<file path="src/rtl/sipo_latch_loader_pkg.sv">
// Shared definitions for sipo_latch_loader.
// The 3-bit state encodings are kept in one place so that the latch-bank
// benches decode the state with the same values as the RTL.
package sipo_latch_loader_pkg;

    localparam logic [2:0] ST_IDLE   = 3'd0;
    localparam logic [2:0] ST_SHIFT  = 3'd1;
    localparam logic [2:0] ST_PARITY = 3'd2;
    localparam logic [2:0] ST_SETUP  = 3'd3;
    localparam logic [2:0] ST_PULSE  = 3'd4;
    localparam logic [2:0] ST_HOLD   = 3'd5;

    typedef enum logic [2:0] {
        IDLE   = ST_IDLE,
        SHIFT  = ST_SHIFT,
        PARITY = ST_PARITY,
        SETUP  = ST_SETUP,
        PULSE  = ST_PULSE,
        HOLD   = ST_HOLD
    } state_t;

endpackage

</file>
<file path="src/rtl/sipo_latch_loader_pulse_timer.sv">
// Down-counter that sets the width of the latch-enable pulse.
// A load presets the count to EN_CYCLES; the count then falls by one every
// cycle and expire is high while the count is zero.
module pulse_timer #(
    parameter int EN_CYCLES = 2
) (
    input  logic Clk,
    input  logic Reset,
    input  logic load,
    output logic expire
);

    localparam int TW = $clog2(EN_CYCLES + 1);

    logic [TW-1:0] cnt_q;
    logic [TW-1:0] cnt_d;

    // Next count: preset on load, otherwise run down to zero and stay there
    always_comb begin
        cnt_d = cnt_q;
        if (load) begin
            cnt_d = TW'(EN_CYCLES);
        end else if (cnt_q != '0) begin
            cnt_d = cnt_q - TW'(1);
        end
    end

    // Count register
    always_ff @(posedge Clk or posedge Reset) begin
        if (Reset) begin
            cnt_q <= '0;
        end else begin
            cnt_q <= cnt_d;
        end
    end

    assign expire = (cnt_q == '0);

endmodule

</file>
<file path="src/rtl/sipo_latch_loader.sv">
// Serial-in/parallel-out loader for a bank of WIDTH transparent latches.
// Collects WIDTH bits MSB-first, then presents LatchD one cycle before
// LatchEn rises, holds LatchEn for EN_CYCLES cycles and then pulses Done.
// Optional feature macro: PARITY_CHECK_EN adds a trailing even-parity bit;
// a mismatch pulses ParErr and drops the frame without touching the latches.
module sipo_latch_loader
    import sipo_latch_loader_pkg::*;
#(
    parameter int WIDTH     = 8,
    parameter int EN_CYCLES = 2
) (
    input  logic             Clk,
    input  logic             Reset,
    input  logic             Start,
    input  logic             SerIn,
    input  logic             SerValid,
    output logic             Busy,
    output logic             Done,
    output logic             ParErr,
    output logic [WIDTH-1:0] LatchD,
    output logic             LatchEn
);

    localparam int             CW       = $clog2(WIDTH + 1);
    localparam logic [CW-1:0]  LAST_BIT = CW'(WIDTH - 1);

    state_t           state_q,    state_d;
    logic [WIDTH-1:0] sr_q,       sr_d;
    logic [CW-1:0]    cnt_q,      cnt_d;
    logic [WIDTH-1:0] latch_d_q,  latch_d_d;
    logic             latch_en_q, latch_en_d;
    logic             busy_q,     busy_d;
    logic             done_q,     done_d;
`ifdef PARITY_CHECK_EN
    logic             par_err_q,  par_err_d;
`endif

    logic timer_load;
    logic timer_expire;

    pulse_timer #(
        .EN_CYCLES (EN_CYCLES)
    ) u_pulse_timer (
        .Clk    (Clk),
        .Reset  (Reset),
        .load   (timer_load),
        .expire (timer_expire)
    );

    // Next state and next values of every registered output
    always_comb begin
        state_d    = state_q;
        sr_d       = sr_q;
        cnt_d      = cnt_q;
        latch_d_d  = latch_d_q;
        latch_en_d = 1'b0;
        done_d     = 1'b0;
        timer_load = 1'b0;
`ifdef PARITY_CHECK_EN
        par_err_d  = 1'b0;
`endif

        case (state_q)
            IDLE: begin
                // Serial data is ignored until a frame is started
                if (Start) begin
                    state_d = SHIFT;
                    cnt_d   = '0;
                end
            end

            SHIFT: begin
                // SerValid low is a stall: nothing moves
                if (SerValid) begin
                    sr_d  = {sr_q[WIDTH-2:0], SerIn};
                    cnt_d = cnt_q + CW'(1);
                    if (cnt_q == LAST_BIT) begin
`ifdef PARITY_CHECK_EN
                        state_d = PARITY;
`else
                        state_d = SETUP;
`endif
                    end
                end
            end

`ifdef PARITY_CHECK_EN
            PARITY: begin
                // Even parity: the parity bit equals the XOR of the data bits
                if (SerValid) begin
                    if (SerIn == ^sr_q) begin
                        state_d = SETUP;
                    end else begin
                        par_err_d = 1'b1;
                        state_d   = IDLE;
                    end
                end
            end
`endif

            SETUP: begin
                // Data goes out a full cycle ahead of the enable for setup margin
                latch_d_d  = sr_q;
                timer_load = 1'b1;
                state_d    = PULSE;
            end

            PULSE: begin
                // Enable rises one cycle after entry and stays for EN_CYCLES cycles
                if (timer_expire) begin
                    state_d = HOLD;
                    done_d  = 1'b1;
                end else begin
                    latch_en_d = 1'b1;
                end
            end

            HOLD: begin
                // Enable already low, data still stable: hold margin cycle
                state_d = IDLE;
            end

            default: begin
                state_d = IDLE;
            end
        endcase

        busy_d = (state_d != IDLE);
    end

    // FSM state, datapath and registered outputs
    always_ff @(posedge Clk or posedge Reset) begin
        if (Reset) begin
            state_q    <= IDLE;
            sr_q       <= '0;
            cnt_q      <= '0;
            latch_d_q  <= '0;
            latch_en_q <= 1'b0;
            busy_q     <= 1'b0;
            done_q     <= 1'b0;
`ifdef PARITY_CHECK_EN
            par_err_q  <= 1'b0;
`endif
        end else begin
            state_q    <= state_d;
            sr_q       <= sr_d;
            cnt_q      <= cnt_d;
            latch_d_q  <= latch_d_d;
            latch_en_q <= latch_en_d;
            busy_q     <= busy_d;
            done_q     <= done_d;
`ifdef PARITY_CHECK_EN
            par_err_q  <= par_err_d;
`endif
        end
    end

    assign Busy    = busy_q;
    assign Done    = done_q;
    assign LatchD  = latch_d_q;
    assign LatchEn = latch_en_q;
`ifdef PARITY_CHECK_EN
    assign ParErr  = par_err_q;
`else
    assign ParErr  = 1'b0;
`endif

endmodule

</file>
<file path="config.mk">
export PLATFORM = ihp-sg13g2
export DESIGN_NAME = sipo_latch_loader
export DESIGN_NICKNAME = d
export VERILOG_FILES = /design/src/rtl/sipo_latch_loader_pkg.sv /design/src/rtl/sipo_latch_loader_pulse_timer.sv /design/src/rtl/sipo_latch_loader.sv
export SDC_FILE = /design/constraint.sdc
export NUM_CORES = 1
export LEC_CHECK = 0
export ABC_AREA = 1
export BUFFER_PORTS_ARGS = -buffer_cell sg13g2_buf_2
export CAP_MARGIN = 30
export CORE_AREA = 20 20 83 86
export DETAILED_ROUTE_END_ITERATION = 16
export DIE_AREA = 0 0 103 106
export GPL_TIMING_DRIVEN = 0
export PLACE_DENSITY = 0.8
export SLEW_MARGIN = 20
export SYNTH_ARGS = -nofsm -noshare
export SYNTH_HDL_FRONTEND = slang
export SYNTH_SLANG_ARGS = --single-unit
</file>
<file path="constraint.sdc">
create_clock -name Clk -period 1.7 [get_ports Clk]
set_clock_uncertainty 0.15 [all_clocks]
set_input_delay 0.34 -clock Clk [delete_from_list [all_inputs] [get_ports Clk]]
set_output_delay 0.34 -clock Clk [all_outputs]
set_load 0.05 [all_outputs]
</file>
<file path="ihp-sg13g2_excerpts/config.mk">
# Excerpt of ihp-sg13g2/config.mk
# A value set with ?= is a default, which the design's own settings replace.
export DONT_USE_CELLS += \
sg13g2_lgcp_1 \
sg13g2_sighold \
sg13g2_slgcp_1 \
sg13g2_dfrbp_2
export IO_PLACER_V ?= Metal2
export IO_PLACER_H ?= Metal3
export CORE_MARGIN ?= 17.5
export PLACE_DENSITY ?= 0.65
export MIN_ROUTING_LAYER    ?= Metal2
export MAX_ROUTING_LAYER    ?= Metal5
</file>
<file path="ihp-sg13g2_excerpts/tech.lef">
# Excerpt of ihp-sg13g2/lef/sg13g2_tech.lef
LAYER Metal1
  TYPE ROUTING ;
  DIRECTION HORIZONTAL ;
  PITCH 0.42 ;
  WIDTH 0.16 ;
END Metal1
LAYER Metal2
  TYPE ROUTING ;
  DIRECTION VERTICAL ;
  PITCH 0.48 ;
  WIDTH 0.20 ;
END Metal2
LAYER Metal3
  TYPE ROUTING ;
  DIRECTION HORIZONTAL ;
  PITCH 0.42 ;
  WIDTH 0.20 ;
END Metal3
LAYER Metal4
  TYPE ROUTING ;
  DIRECTION VERTICAL ;
  PITCH 0.48 ;
  WIDTH 0.20 ;
END Metal4
LAYER Metal5
  TYPE ROUTING ;
  DIRECTION HORIZONTAL ;
  PITCH 0.42 ;
  WIDTH 0.20 ;
END Metal5
# Excerpt of ihp-sg13g2/lef/sg13g2_stdcell.lef
SITE CoreSite
  CLASS CORE ;
  SIZE 0.48 BY 3.78 ;
END CoreSite
</file>
<file path="ihp-sg13g2_excerpts/setRC.tcl">
# Excerpt of ihp-sg13g2/setRC.tcl
# kohm/um and pF/um, for estimates until the routed wires are extracted.
set_layer_rc -layer Metal2 -resistance 2.53519E-03 -capacitance 1.69121E-04
set_layer_rc -layer Metal3 -resistance 1.54329E-03 -capacitance 1.82832E-04
set_layer_rc -layer Metal4 -resistance 6.31424E-04 -capacitance 1.66454E-04
set_layer_rc -layer Metal5 -resistance 6.84051E-04 -capacitance 8.57431E-05
set_wire_rc -signal -resistance 2.07259E-03 -capacitance 1.73072E-04
set_wire_rc -clock -resistance 2.48603E-03 -capacitance 1.44812E-04
</file>
<file path="ihp-sg13g2_excerpts/cells.lib">
/* Excerpt of the cell library that the flow read, with its values unchanged. It holds, for a
   selection of cell families, the type with the most instances after synthesis (run 1). It also
   covers part of the worst setup path after synthesis (run 1). Delay tables are given for some arcs
   of that path, cut to the rows and columns near its slews and loads. Further tables are examples,
   with their first few index points only. Everything else is left out. */
/* ihp-sg13g2/lib/sg13g2_stdcell_typ_1p20V_25C.lib */
library (sg13g2_stdcell_typ_1p20V_25C) {
  delay_model : table_lookup;
  capacitive_load_unit (1,pf);
  leakage_power_unit : "1pW";
  time_unit : "1ns";
  voltage_unit : "1V";
  nom_temperature : 25;
  nom_voltage : 1.2;
  operating_conditions (sg13g2_stdcell_typ_1p20V_25C) {
    process : 1;
    temperature : 25;
    voltage : 1.2;
  }
  lu_table_template (TIMING_DELAY_7x7ds1) {
    variable_1 : input_net_transition;
    variable_2 : total_output_net_capacitance;
  }
  power_lut_template (passive_POWER_7x1ds1) {
    variable_1 : input_transition_time;
  }
  cell (sg13g2_a21oi_1) {
    area : 9.072;
    cell_leakage_power : 114.477;
    pin (Y) {
      direction : "output";
      function : "!((A1*A2)+B1)";
    }
    pin (A1) {
      direction : "input";
      capacitance : 0.00301392;
    }
    pin (A2) {
      direction : "input";
      capacitance : 0.00304949;
    }
    pin (B1) {
      direction : "input";
      capacitance : 0.00287829;
    }
  }
  cell (sg13g2_dfrbpq_1) {
    area : 48.9888;
    cell_leakage_power : 510.516;
    pin (Q) {
      direction : "output";
      function : "IQ";
    }
    pin (CLK) {
      direction : "input";
      capacitance : 0.00276968;
      internal_power () {
        rise_power (passive_POWER_7x1ds1) {
          index_1 ("0.0186, 0.0966");
          values ( \
            "0.0110468, 0.0106605" \
          );
        }
      }
    }
    pin (D) {
      direction : "input";
      capacitance : 0.00141962;
    }
    pin (RESET_B) {
      direction : "input";
      capacitance : 0.00508666;
    }
    ff (IQ,IQN) {
      clear : "RESET_B'";
      clocked_on : "CLK";
      next_state : "D";
    }
  }
  cell (sg13g2_inv_1) {
    area : 5.4432;
    cell_leakage_power : 63.0032;
    pin (Y) {
      direction : "output";
      function : "!(A)";
    }
    pin (A) {
      direction : "input";
      capacitance : 0.00286745;
    }
  }
  cell (sg13g2_nand2_1) {
    area : 7.2576;
    cell_leakage_power : 81.2456;
    pin (Y) {
      direction : "output";
      function : "!(A*B)";
      timing () {
        related_pin : "A";
        timing_sense : negative_unate;
        timing_type : combinational;
        cell_rise (TIMING_DELAY_7x7ds1) {
          index_1 ("0.0186, 0.0966");
          index_2 ("0.001, 0.0234");
          values ( \
            "0.022718, 0.0868603", \
            "0.0437056, 0.129513" \
          );
        }
        cell_fall (TIMING_DELAY_7x7ds1) {
          index_1 ("0.0186, 0.0966, 0.174");
          index_2 ("0.001, 0.0234");
          values ( \
            "0.0301493, 0.124142", \
            "0.0529312, 0.165599", \
            "0.0657727, 0.201198" \
          );
        }
      }
      timing () {
        related_pin : "B";
        timing_sense : negative_unate;
        timing_type : combinational;
        cell_rise (TIMING_DELAY_7x7ds1) {
          index_1 ("0.0186, 0.0966");
          index_2 ("0.001, 0.0234, 0.039");
          values ( \
            "0.0264791, 0.090237, 0.133536", \
            "0.0522366, 0.133473, 0.178013" \
          );
        }
      }
    }
    pin (A) {
      direction : "input";
      capacitance : 0.00288593;
    }
    pin (B) {
      direction : "input";
      capacitance : 0.00297812;
    }
  }
  cell (sg13g2_nor2b_1) {
    area : 9.072;
    pin (Y) {
      direction : "output";
      function : "!(A+!B_N)";
      timing () {
        related_pin : "B_N";
        timing_sense : positive_unate;
        timing_type : combinational;
        cell_rise (TIMING_DELAY_7x7ds1) {
          index_1 ("0.0186, 0.0966");
          index_2 ("0.001, 0.0234, 0.039");
          values ( \
            "0.0718906, 0.203199, 0.292994", \
            "0.105429, 0.236985, 0.327056" \
          );
        }
      }
    }
    pin (A) {
      direction : "input";
      capacitance : 0.00292348;
    }
    pin (B_N) {
      direction : "input";
      capacitance : 0.00226593;
    }
  }
}
</file>
# Word-level counts from Yosys, hierarchy flattened
# Index checks and enable logic that the tools add are counted.
# op_classes
add_sub_neg	2
eq_ne	6
muxes	15
reduce_logical	8
# op_table
cell	n
3-bit two-way mux	4
3-bit case mux with 4 select lines	1
4-bit two-way mux	2
4-bit case mux with 2 select lines	1
2-bit nonzero test	3
1-bit two-way mux	5
4-bit by 1-bit adder with 4-bit output, second input constant	1
4-bit by 3-bit == test with 1-bit output, second input constant	1
2-bit two-way mux	2
2-bit != test, second input constant	2
3-bit by 1-bit == test with 1-bit output, second input constant	1
3-bit by 2-bit == test with 1-bit output, second input constant	1
3-bit == test, second input constant	1
3-bit zero test	1
3-bit AND reduction	1
3-bit nonzero test	1
2-bit zero test	1
2-bit AND reduction	1
2-bit by 1-bit subtractor with 2-bit output, second input constant	1
# totals
reg_bits	28
input_bits	5
out_inout_bits	12
word_cells	39

# Logic depth before layout (Yosys ltp)
# Gate-level depths: netlist (run 1).
# depth
ltp_word	5
mapped_depth	7
ltp_nobuf	7

# Hierarchy
# Synthesis (run 1) repeated with hierarchy kept, for this count alone.
# unflattened
hier_cells	116
area_unflattened_um2	2153.7
# modules_own_cells
module	instances	cells_per_inst	area_each_um2	seq_area_each_um2
sipo_latch_loader	1	108	1999.5	1273.7
pulse_timer	1	8	154.2	98.0

# Worst setup path after synthesis (run 1)
# No wires, ideal clock.
# synth_path
path_type	in2reg
from	input port Start
to	register cnt_q[3]
setup_time_ps	119
t_arrival_ps	719
t_required_ps	1431
setup_slack_ps	712
cell_stages	6
n_path_buf	0
cell_sequence	nor2b_1 nand2_1 nand2_1 nand2_1 nand2_1 nand2_1
# synth_between
elab_chain_cells	2
# synth_rtl
item	line	text
from (decl)	sipo_latch_loader.sv:14	input logic Start,
2-bit != test (no source line)	--	
3-bit AND reduction (no source line)	--	
to (signal assigned)	sipo_latch_loader.sv:147	cnt_q <= cnt_d;
to (decl)	sipo_latch_loader.sv:29	logic [CW-1:0] cnt_q, cnt_d;
# Every way passes these cells.
# A chain may end at the register's enable or synchronous reset.

# Worst setup path after layout (run 1)
# layout_path
from	register state_q[2]
to	register sr_q[1]
# layout_between
elab_chain_cells	2
# layout_rtl
item	line	text
from (decl)	sipo_latch_loader.sv:27	state_t state_q, state_d;
from (signal assigned)	sipo_latch_loader.sv:145	state_q <= state_d;
3-bit by 1-bit == test with 1-bit output	sipo_latch_loader.sv:63	case (state_q)
2-bit AND reduction (no source line)	--	
to (signal assigned)	sipo_latch_loader.sv:146	sr_q <= sr_d;
to (decl)	sipo_latch_loader.sv:28	logic [WIDTH-1:0] sr_q, sr_d;
# Every way passes these cells.

# The excerpt's cells in the synthesized netlist (run 1)
# synth_cell_usage
cell	n	area_um2
dfrbpq_1	28	1371.7
nand2_1	19	137.9
inv_1	13	70.8
a21oi_1	8	72.6
nor2b_1	2	18.1
types not in the excerpt (17)	44	475.4
total	114	2146.4

# Worst setup path after synthesis (run 1), arc by arc
# No wires, ideal clock.
# synth_launch
path_type	in2reg
port_arrival_ns	0.3400
# synth_arcs
cell	arc	edge_in_out	in_slew_ns	load_pF	arc_delay_ns
nor2b_1	B_N to Y	rise to rise	0.0000	0.0060	0.0933
nand2_1	A to Y	rise to fall	0.0754	0.0087	0.0836
nand2_1	B to Y	fall to rise	0.0694	0.0119	0.0799
nand2_1	A to Y	rise to fall	0.0694	0.0028	0.0537
nand2_1	A to Y	fall to rise	0.0385	0.0029	0.0341
nand2_1	A to Y	rise to fall	0.0268	0.0014	0.0344
# synth_path_end
t_arrival_ns	0.7189
t_required_ns	1.4308
setup_slack_ns	0.7118

==> summary.txt, run 1 <==
Clock tree
  • Deepest clock path buffer count: 2
  • CTS Sinks: 28
  • Setup Fix Bufs, Post-CTS: 0
  • Total CTS buffers: 5
  • Clock-pin slew on the worst setup and hold paths: 0.07 ns
  • Clock root buffer: buf_2
  • Resize count post-CTS: 0
  • # hold bufs at CTS: 0
  • H-tree depth: 2
  • CTS tree: done
  • Worst-Skew Late Latency: 0.20 ns

Final layout
  • Antenna cells: 0
  • Share of cells above drive strength 1: 0.255
  • Area Growth Syn to Fin: 10.8%
  • Finished Layout Cells: 141
  • Core Util, Final: 0.630
  • Fin area: 2380 sq um
  • Layout fillers: 189
  • Net count, final: 148

Critical path
  • R2r worst-path depth: 8
  • Worst path max stage delay: 0.24 ns
  • Required @ worst endpoint: 1.63 ns
  • Setup crit end: sr_q[1]$_DFFE_PP0P_
  • Crit Path Class: reg2reg
  • R2r endpoint: sr_q[1]$_DFFE_PP0P_
  • Crit path cell chain: nor2_2 -> nand3_1 -> buf_4 -> buf_1 -> buf_8 -> buf_1 -> nand2_1 -> o21ai_1
  • Crit path launch type: flop
  • Critical Path AT: 1.25 ns
  • CP max stage cell: dfrbpq_1
  • Worst path depth: 8
  • CP top delay family: buffers and inverters
  • CP startpoint: state_q[2]$_DFF_PP0_
  • Max FO, Critical Path: 8
  • Reg-to-Reg Start: state_q[2]$_DFF_PP0_
  • Reg-to-reg setup timing slack: 0.38 ns
  • Crit path capture type: flop
  • Most used cell, CP: buf_1
  • Buf/Inv on CP: 4

Detailed routing
  • DR vias/cell: 5.78
  • Detailed-router iteration count before antenna repair: 4
  • DR iter-0 viols: 36
  • WL final: 2990 um
  • Vias: 815
  • DR WL/cell: 21.2 um
  • Antenna Nets Post-Route: 0
  • DRC viols: 0

Hold path
  • Hold Path Class: reg2reg

Logic synthesis
  • Top cell type's share of synthesized area: 0.639
  • Post-synth top cells: dfrbpq_1, nand2_1, inv_1
  • Most frequent cell after synthesis: dfrbpq_1
  • Post-synthesis average cell area: 18.8 sq um
  • Distinct cells, synth: 22
  • YS warnings: 1
  • Synth Net Count: 119
  • Synth Flop Type: dfrbpq_1
  • Register area share after synthesis: 0.639
  • Post-Syn Area: 2150 sq um
  • Synth Register Bits: 28
  • Ranking of synthesized cells by area: dfrbpq_1, nand2_1, a21oi_1
  • Post-Syn Instances: 114
  • Area leader, netlist: dfrbpq_1

Global routing
  • Vias in the first global route: 828
  • Total Routing Usage GR: 0.0427
  • Initial antenna violation count: 0
  • First-pass GRT wire length: 4990 um
  • Total gr overflow: 0
  • Largest net degree at the start of global routing: 9

Floorplanning
  • Die Area: 10,900 sq um
  • Die Ht: 106 um
  • Row cnt: 16
  • Core Region: 3770 sq um
  • Tapcells: 0
  • Die span in x: 103 um
  • Initial core utilization: 0.569
  • IO Count: 17

Run status
  • Status: completed

Timing
  • Hold WS: 0.116 ns
  • Pins Over Slew Limit: 0
  • Fin worst setup slack: 0.378 ns
  • RSZ-0062 raised after global routing: no
  • Slew HR: 0.887
  • Final hold vios: 0
  • Final min period: 1.32 ns
  • Period utilization: 0.778
  • Fmax: 757 MHz
  • Final setup fails: 0
  • Fin Setup TNS: 0 ns
  • Least-Margin Pin Slew: 0.284 ns
  • Max-fanout violation count: 0

Place
  • GP Congestion: 0.505
  • Port bufs: 15
  • Placed standard-cell area: 2330 sq um
  • Worst slack at placement: 0.271 ns
  • Post-DP HPWL: 2350 um
  • Inst Count DP: 136

Power
  • Pleak: 100 nW
  • Power density cells: 875 nW/um^2
  • Worst vdd ir: 0.00394 V
  • Total Power: 2.08 mW

Flow run
  • Max-Cap Viols: 0
-- worst min-delay path by stage --
stage,slack (ns),cells after the start,from,to
floorplan,0.09,1,u_pulse_timer.cnt_q[0]$_DFFE_PP0P_,u_pulse_timer.cnt_q[0]$_DFFE_PP0P_
global placement,0.1,1,u_pulse_timer.cnt_q[0]$_DFFE_PP0P_,u_pulse_timer.cnt_q[0]$_DFFE_PP0P_
detailed placement,0.1,1,u_pulse_timer.cnt_q[0]$_DFFE_PP0P_,u_pulse_timer.cnt_q[0]$_DFFE_PP0P_
CTS,0.12,1,u_pulse_timer.cnt_q[0]$_DFFE_PP0P_,u_pulse_timer.cnt_q[0]$_DFFE_PP0P_
global route,0.14,1,u_pulse_timer.cnt_q[0]$_DFFE_PP0P_,u_pulse_timer.cnt_q[0]$_DFFE_PP0P_
finish,0.12,1,u_pulse_timer.cnt_q[0]$_DFFE_PP0P_,u_pulse_timer.cnt_q[0]$_DFFE_PP0P_
-- routing by layer --
layer | vias up | routed length [um] | GRT usage
Metal5 | - | 0 | 0
Metal4 | 0 | 102 | 0
Metal3 | 18 | 1300 | 0.0642
Metal2 | 359 | 1580 | 0.114
Metal1 | 438 | - | -
-- kinds of logic (layout without fill, tap and decap cells) --
kind of cell,after synthesis,in the layout,synth area share
buffers and inverters,20,47,0.0769
muxes,2,2,0.0186
DFF,28,28,0.639
AOI/OAI and AO/OA,18,18,0.0837
xor gates and xnor gates,1,1,0.00676
and+or+nand+nor,44,44,0.172
other,1,1,0.00338
-- registers in the layout, summed over array words and instances (netlist names) --
name                 count
LatchD                   8
sr_q                     8
cnt_q                    4
state_q                  3
u_pulse_timer.cnt_q      2
Busy                     1
Done                     1
LatchEn                  1
-- power by group --
part	internal, mW	switching (mW)
Sequential	1.22	0.0904
Combinational	0.210	0.382
Clock	0.0592	0.119
-- cells in the final DEF (no fill, tap or decap), drive strengths merged --
| master | Yosys | layout |
|---|---|---|
| dfrbpq | 28 | 28 |
| o21ai | 7 | 7 |
| mux2 | 2 | 2 |
| nand3b | 1 | 1 |
| nand2 | 19 | 19 |
| inv | 16 | 16 |
| nor3 | 3 | 3 |
| nand2b | 2 | 2 |
| tielo | 1 | 1 |
| a21oi | 11 | 11 |
| nor2b | 2 | 2 |
| nor2 | 12 | 12 |
| nand3 | 5 | 5 |
| buf | 4 | 31 |
| xor2 | 1 | 1 |
-- cell type report --
| class | instances | area, sq um | area share |
|---|---|---|---|
| clock buffers | 5 | 45.4 | 0.0191 |
| multi-input cells | 65 | 602 | 0.253 |
| tie cells | 1 | 7.26 | 0.00305 |
| flip-flops and latches | 28 | 1370 | 0.577 |
| inverters | 16 | 96.2 | 0.0404 |
| plain buffers | 4 | 68.9 | 0.0290 |
| repair buffers | 22 | 187 | 0.0786 |
-- worst reg2reg max path: cells and delay by family (launching register included) --
family	cells	stage delay, ns
buffers and inverters	4	0.57
flip-flops	1	0.24
AND/OR/NAND/NOR	3	0.20
AO/OA/AOI/OAI	1	0.05
Note: power is estimated with default switching activity, not from simulation.
==> run 2, diff against run 1 <==
--- a/config.mk
+++ b/config.mk
@@ -8,9 +8,9 @@
 export ABC_AREA = 1
 export BUFFER_PORTS_ARGS = -buffer_cell sg13g2_buf_2
 export CAP_MARGIN = 30
-export CORE_AREA = 20 20 83 86
+export CORE_MARGIN = 20
+export CORE_UTILIZATION = 55
 export DETAILED_ROUTE_END_ITERATION = 16
-export DIE_AREA = 0 0 103 106
 export GPL_TIMING_DRIVEN = 0
 export PLACE_DENSITY = 0.8
 export SLEW_MARGIN = 20
==> constraint.sdc (replaced) <==
create_clock -name Clk -period 1.37 [get_ports Clk]
set_clock_uncertainty 0.15 [all_clocks]
set_input_delay 0.274 -clock Clk [delete_from_list [all_inputs] [get_ports Clk]]
set_output_delay 0.274 -clock Clk [all_outputs]
set_load 0.05 [all_outputs]
==> summary.txt, run 2 (synthesis gave the netlist of run 1 again) <==
Final layout
  • Core Util, Final: 0.681
  • Multi-input logic area: 602 sq um
  • Layout fillers: 166
  • Area Growth Syn to Fin: 11.4%
  • Net count, final: 149
  • Most common cell after layout, fill and taps aside: dfrbpq_1
  • Antenna cells: 0
  • Most frequent cells in the layout: dfrbpq_1, buf_2, nand2_1
  • Share of cells above drive strength 1: 0.275
  • FF+latch area: 1370 sq um

Detailed routing
  • DR WL/cell: 21.1 um
  • Detailed-router iteration count before antenna repair: 4
  • DRC viols: 0
  • Vias: 786
  • Antenna Nets Post-Route: 0
  • WL final: 3000 um
  • DR iter-0 viols: 7
  • DR vias/cell: 5.54

Clock tree
  • CTS Sinks: 28
  • Total CTS buffers: 5
  • Resize count post-CTS: 0
  • Worst-Skew Late Latency: 0.20 ns
  • Deepest clock path buffer count: 2
  • # hold bufs at CTS: 0
  • Setup Fix Bufs, Post-CTS: 0
  • H-tree depth: 2
  • CTS tree: done
  • Clock-pin slew on the worst setup and hold paths: 0.08 ns
  • Clock root buffer: buf_2

Floorplanning
  • Core Region: 3510 sq um
  • Initial core utilization: 0.611
  • Row cnt: 15
  • Die Area: 10,500 sq um
  • Die span in x: 102 um
  • Tapcells: 0
  • Die Ht: 102 um
  • IO Count: 17

Power
  • Worst vdd ir: 0.00799 V
  • Pleak: 84.4 nW
  • Power density cells: 1080 nW/um^2

Critical path
  • Crit Path Class: reg2reg
  • CP top delay family: buffers and inverters
  • Crit path cell chain: inv_4 -> nor3_2 -> buf_8 -> buf_1 -> nor2_2 -> a21oi_2
  • Critical Path AT: 1.20 ns
  • Crit path capture type: flop
  • Max FO, Critical Path: 8
  • Buf/Inv on CP: 3
  • Required @ worst endpoint: 1.30 ns
  • Crit path launch type: flop
  • Worst path max stage delay: 0.24 ns
  • CP max stage cell: dfrbpq_1

Timing
  • Max-fanout violation count: 0
  • Slew HR: 0.888
  • Hold WS: 0.104 ns
  • RSZ-0062 raised after global routing: no
  • Final hold vios: 0
  • Least-Margin Pin Slew: 0.281 ns
  • Final min period: 1.27 ns
  • Period utilization: 0.930
  • Final setup fails: 0
  • Fmax: 785 MHz
  • Pins Over Slew Limit: 0

Global routing
  • Vias in the first global route: 838
  • First-pass GRT wire length: 5140 um
  • Total Routing Usage GR: 0.0441
  • Initial antenna violation count: 0
  • Total gr overflow: 0
  • Largest net degree at the start of global routing: 9

Run status
  • Status: completed

Place
  • Post-DP HPWL: 2350 um
  • Port bufs: 15
  • GP Congestion: 0.477

Hold path
  • Hold Path Class: in2reg

Flow run
  • Max-Cap Viols: 0
run 2: path summary, 6_finish.rpt:
check / from / to / slack [ns] / cells after the start
max: state_q[1]$_DFF_PP0_ / LatchD[2]$_DFFE_PP0P_ / 0.1 / 6
min: SerIn / sr_q[0]$_DFFE_PP0P_ / 0.10 / 3
max reg2reg: state_q[1]$_DFF_PP0_ / LatchD[2]$_DFFE_PP0P_ / 0.1 / 6
min reg2reg: u_pulse_timer.cnt_q[0]$_DFFE_PP0P_ / u_pulse_timer.cnt_q[0]$_DFFE_PP0P_ / 0.13 / 1
max in group asynchronous: Reset / LatchEn$_DFF_PP0_ / 0.53 / 4
min in group asynchronous: Reset / u_pulse_timer.cnt_q[0]$_DFFE_PP0P_ / 0.39 / 4
run 2: power by group:
part	internal (mW)	switching (mW)	total, mW
registers	1.51	0.114	1.63
logic	0.265	0.472	0.737
clock network	0.0737	0.150	0.223
run 2: through the flow:
stage	setup slack, ns	instances	setup TNS, ns	area, sq um	power (mW)
floorplan	0.255	114	0	2150	2.18
global placement	0.0347	129	0	2280	2.34
detailed placement	-0.00850	137	-0.00850	2340	2.39
CTS	0.0297	142	0	2390	2.60
global route	0.0200	142	0	2390	2.72
finish	0.0956	142	0	2390	2.59
run 2: area by class of cell:
type,instances,area share
plain buffers,4,0.0288
inverters,16,0.0402
repair buffers,23,0.0827
tie cells,1,0.00303
multi-input cells,65,0.252
clock buffers,5,0.0190
flip-flops and latches,28,0.574
run 2: layer usage:
| layer | share of wire | routed length (um) | GRT usage |
|---|---|---|---|
| Metal4 | 0.0070 | 21 | 0 |
| Metal5 | 0 | 0 | 0 |
| Metal3 | 0.44 | 1330 | 0.0698 |
| Metal2 | 0.55 | 1650 | 0.112 |
run 2: worst register-to-register path, stage delays in order (launching register included):
cell and delay [ns]:
dfrbpq_1 0.24, inv_4 0.04, nor3_2 0.24, buf_8 0.15
buf_1 0.20, nor2_2 0.07, a21oi_2 0.06
==> run 3, diff against run 2 <==
--- a/config.mk
+++ b/config.mk
@@ -16,4 +16,5 @@
 export SLEW_MARGIN = 20
 export SYNTH_ARGS = -nofsm -noshare
 export SYNTH_HDL_FRONTEND = slang
+export SYNTH_HIERARCHICAL = 1
 export SYNTH_SLANG_ARGS = --single-unit
==> summary.txt, run 3 <==
Clock tree
  • Clock-pin slew on the worst setup and hold paths: 0.07 ns
  • # hold bufs at CTS: 0
  • Deepest clock path buffer count: 2
  • Clock root buffer: buf_2
  • H-tree depth: 2
  • Total CTS buffers: 5
  • Worst-Skew Late Latency: 0.20 ns
  • CTS tree: done
  • CTS Sinks: 28

Critical path
  • Crit Path Class: reg2reg
  • Most used cell, CP: buf_2
  • Crit path capture type: flop
  • CP max stage cell: dfrbpq_1
  • Crit path cell chain: nor2_2 -> nand3_1 -> buf_4 -> buf_2 -> buf_8 -> buf_2 -> o21ai_1
  • Critical Path AT: 1.16 ns
  • Required @ worst endpoint: 1.30 ns
  • Crit path launch type: flop
  • CP top delay family: buffers and inverters
  • Max FO, Critical Path: 8
  • Buf/Inv on CP: 4
  • Worst path max stage delay: 0.24 ns

Logic synthesis
  • Distinct cells, synth: 23
  • Ranking of synthesized cells by area: dfrbpq_1, nand2_1, a21oi_1
  • Post-Syn Instances: 116
  • Post-synthesis average cell area: 18.6 sq um
  • Post-synth top cells: dfrbpq_1, nand2_1, inv_1
  • Most frequent cell after synthesis: dfrbpq_1
  • Synth Register Bits: 28
  • Post-Syn Area: 2150 sq um
  • YS warnings: 4
  • Area leader, netlist: dfrbpq_1
  • Synth Flop Type: dfrbpq_1
  • Register area share after synthesis: 0.637
  • Top cell type's share of synthesized area: 0.637
  • Synth Net Count: 121

Timing
  • RSZ-0062 raised after global routing: no
  • Least-Margin Pin Slew: 0.233 ns
  • Max-fanout violation count: 0
  • Final hold vios: 0
  • Period utilization: 0.899
  • Slew HR: 0.907
  • Fmax: 812 MHz
  • Pins Over Slew Limit: 0
  • Final setup fails: 0
  • Final min period: 1.23 ns

Final layout
  • Net count, final: 154
  • Layout fillers: 175
  • Share of cells above drive strength 1: 0.252
  • Most frequent cells in the layout: dfrbpq_1, buf_2, nand2_1
  • Core Util, Final: 0.684
  • Most common cell after layout, fill and taps aside: dfrbpq_1
  • Antenna cells: 0
  • Area Growth Syn to Fin: 12.3%
  • Fin area: 2420 sq um

Floorplanning
  • Die span in x: 103 um
  • Initial core utilization: 0.609
  • Die Area: 10,500 sq um
  • Core Region: 3540 sq um
  • IO Count: 17
  • Die Ht: 103 um
  • Row cnt: 15
  • Tapcells: 0

Global routing
  • First-pass GRT wire length: 5280 um
  • Vias in the first global route: 844
  • Initial antenna violation count: 0
  • Total gr overflow: 0
  • Total Routing Usage GR: 0.0462
  • Largest net degree at the start of global routing: 9

Detailed routing
  • Vias: 845
  • DRC viols: 0
  • WL final: 3260 um
  • Antenna Nets Post-Route: 0
  • DR WL/cell: 22.2 um
  • DR iter-0 viols: 29
  • Detailed-router iteration count before antenna repair: 4
  • DR vias/cell: 5.75

Place
  • Placed standard-cell area: 2350 sq um
  • Post-DP HPWL: 2540 um
  • GP Congestion: 0.476
  • Port bufs: 15

Power
  • Power density cells: 1090 nW/um^2
  • Worst vdd ir: 0.00613 V
  • Pleak: 82.2 nW

Flow run
  • Max-Cap Viols: 0

Hold path
  • Hold Path Class: in2reg

Run status
  • Status: completed
run 3: logic make-up after synthesis:
group           synth area share
compound gates            0.0809
flops                      0.637
simple gates               0.186
buf+inv                   0.0767
mux                      0.00927
xor+xnor                 0.00674
other cells              0.00337
run 3: tightest hold or removal path: stages:
cell	delay, ns
buf_2	0.06
nor2_1	0.06
a21oi_1	0.03
run 3: where the power goes:
part           internal, mW  switching (mW)
registers              1.52           0.111
logic                 0.267           0.502
clock network        0.0735           0.150
run 3: layout make-up:
cell class	count	area [sq um]	area share
plain buffers	4	68.9	0.0285
clock buffers	5	45.4	0.0188
inverters	16	96.2	0.0398
multi-input cells	67	610	0.252
flip-flops and latches	28	1370	0.567
tie cells	1	7.26	0.00300
repair buffers	26	220	0.0908
run 3: repair_timing:
action / in CTS / in global routing
setup buffers: 0 / 3
hold endpoints to repair: 0 / 0
gates resized for setup: 1 / 1
endpoints found under the setup margin: 2 / 8
pin swaps: 0 / 1
run 3: routing by layer:
metal   routed length [um]  GRT usage  up-vias  share of wire
Metal1                   -          -      447              -
Metal2                1830      0.125      376           0.56
Metal3                1300     0.0646       22           0.40
Metal4                 136    0.00320        0          0.042
Metal5                   0          0        -              0
run 3: final timing paths:
path                                 startpoint                                  to  slack (ns)  depth (start not counted)
max reg2reg                state_q[1]$_DFF_PP0_                 sr_q[5]$_DFFE_PP0P_        0.14                          7
min reg2reg                cnt_q[3]$_DFFE_PP0P_                cnt_q[3]$_DFFE_PP0P_        0.15                          2
min in group asynchronous                 Reset  u_pulse_timer/cnt_q[1]$_DFFE_PP0P_        0.14                          2
min                                       SerIn                 sr_q[0]$_DFFE_PP0P_         0.1                          3
max                        state_q[1]$_DFF_PP0_                 sr_q[5]$_DFFE_PP0P_        0.14                          7
max in group asynchronous                 Reset                 sr_q[5]$_DFFE_PP0P_        0.55                          4
run 3: per-stage QoR:
stage | setup WS [ns] | power [mW] | hold slack [ns] | TNS, ns | std cells
6_report | 0.138 | 2.63 | 0.0980 | 0 | 147
3_5_place_dp | -0.0231 | 2.43 | 0.130 | -0.0359 | 139
4_1_cts | 0.0206 | 2.64 | 0.0929 | 0 | 144
2_1_floorplan | 0.291 | 2.20 | 0.113 | 0 | 116
5_1_grt | 0.0331 | 2.75 | 0.0920 | 0 | 147
3_3_place_gp | 0.0727 | 2.37 | 0.125 | 0 | 131
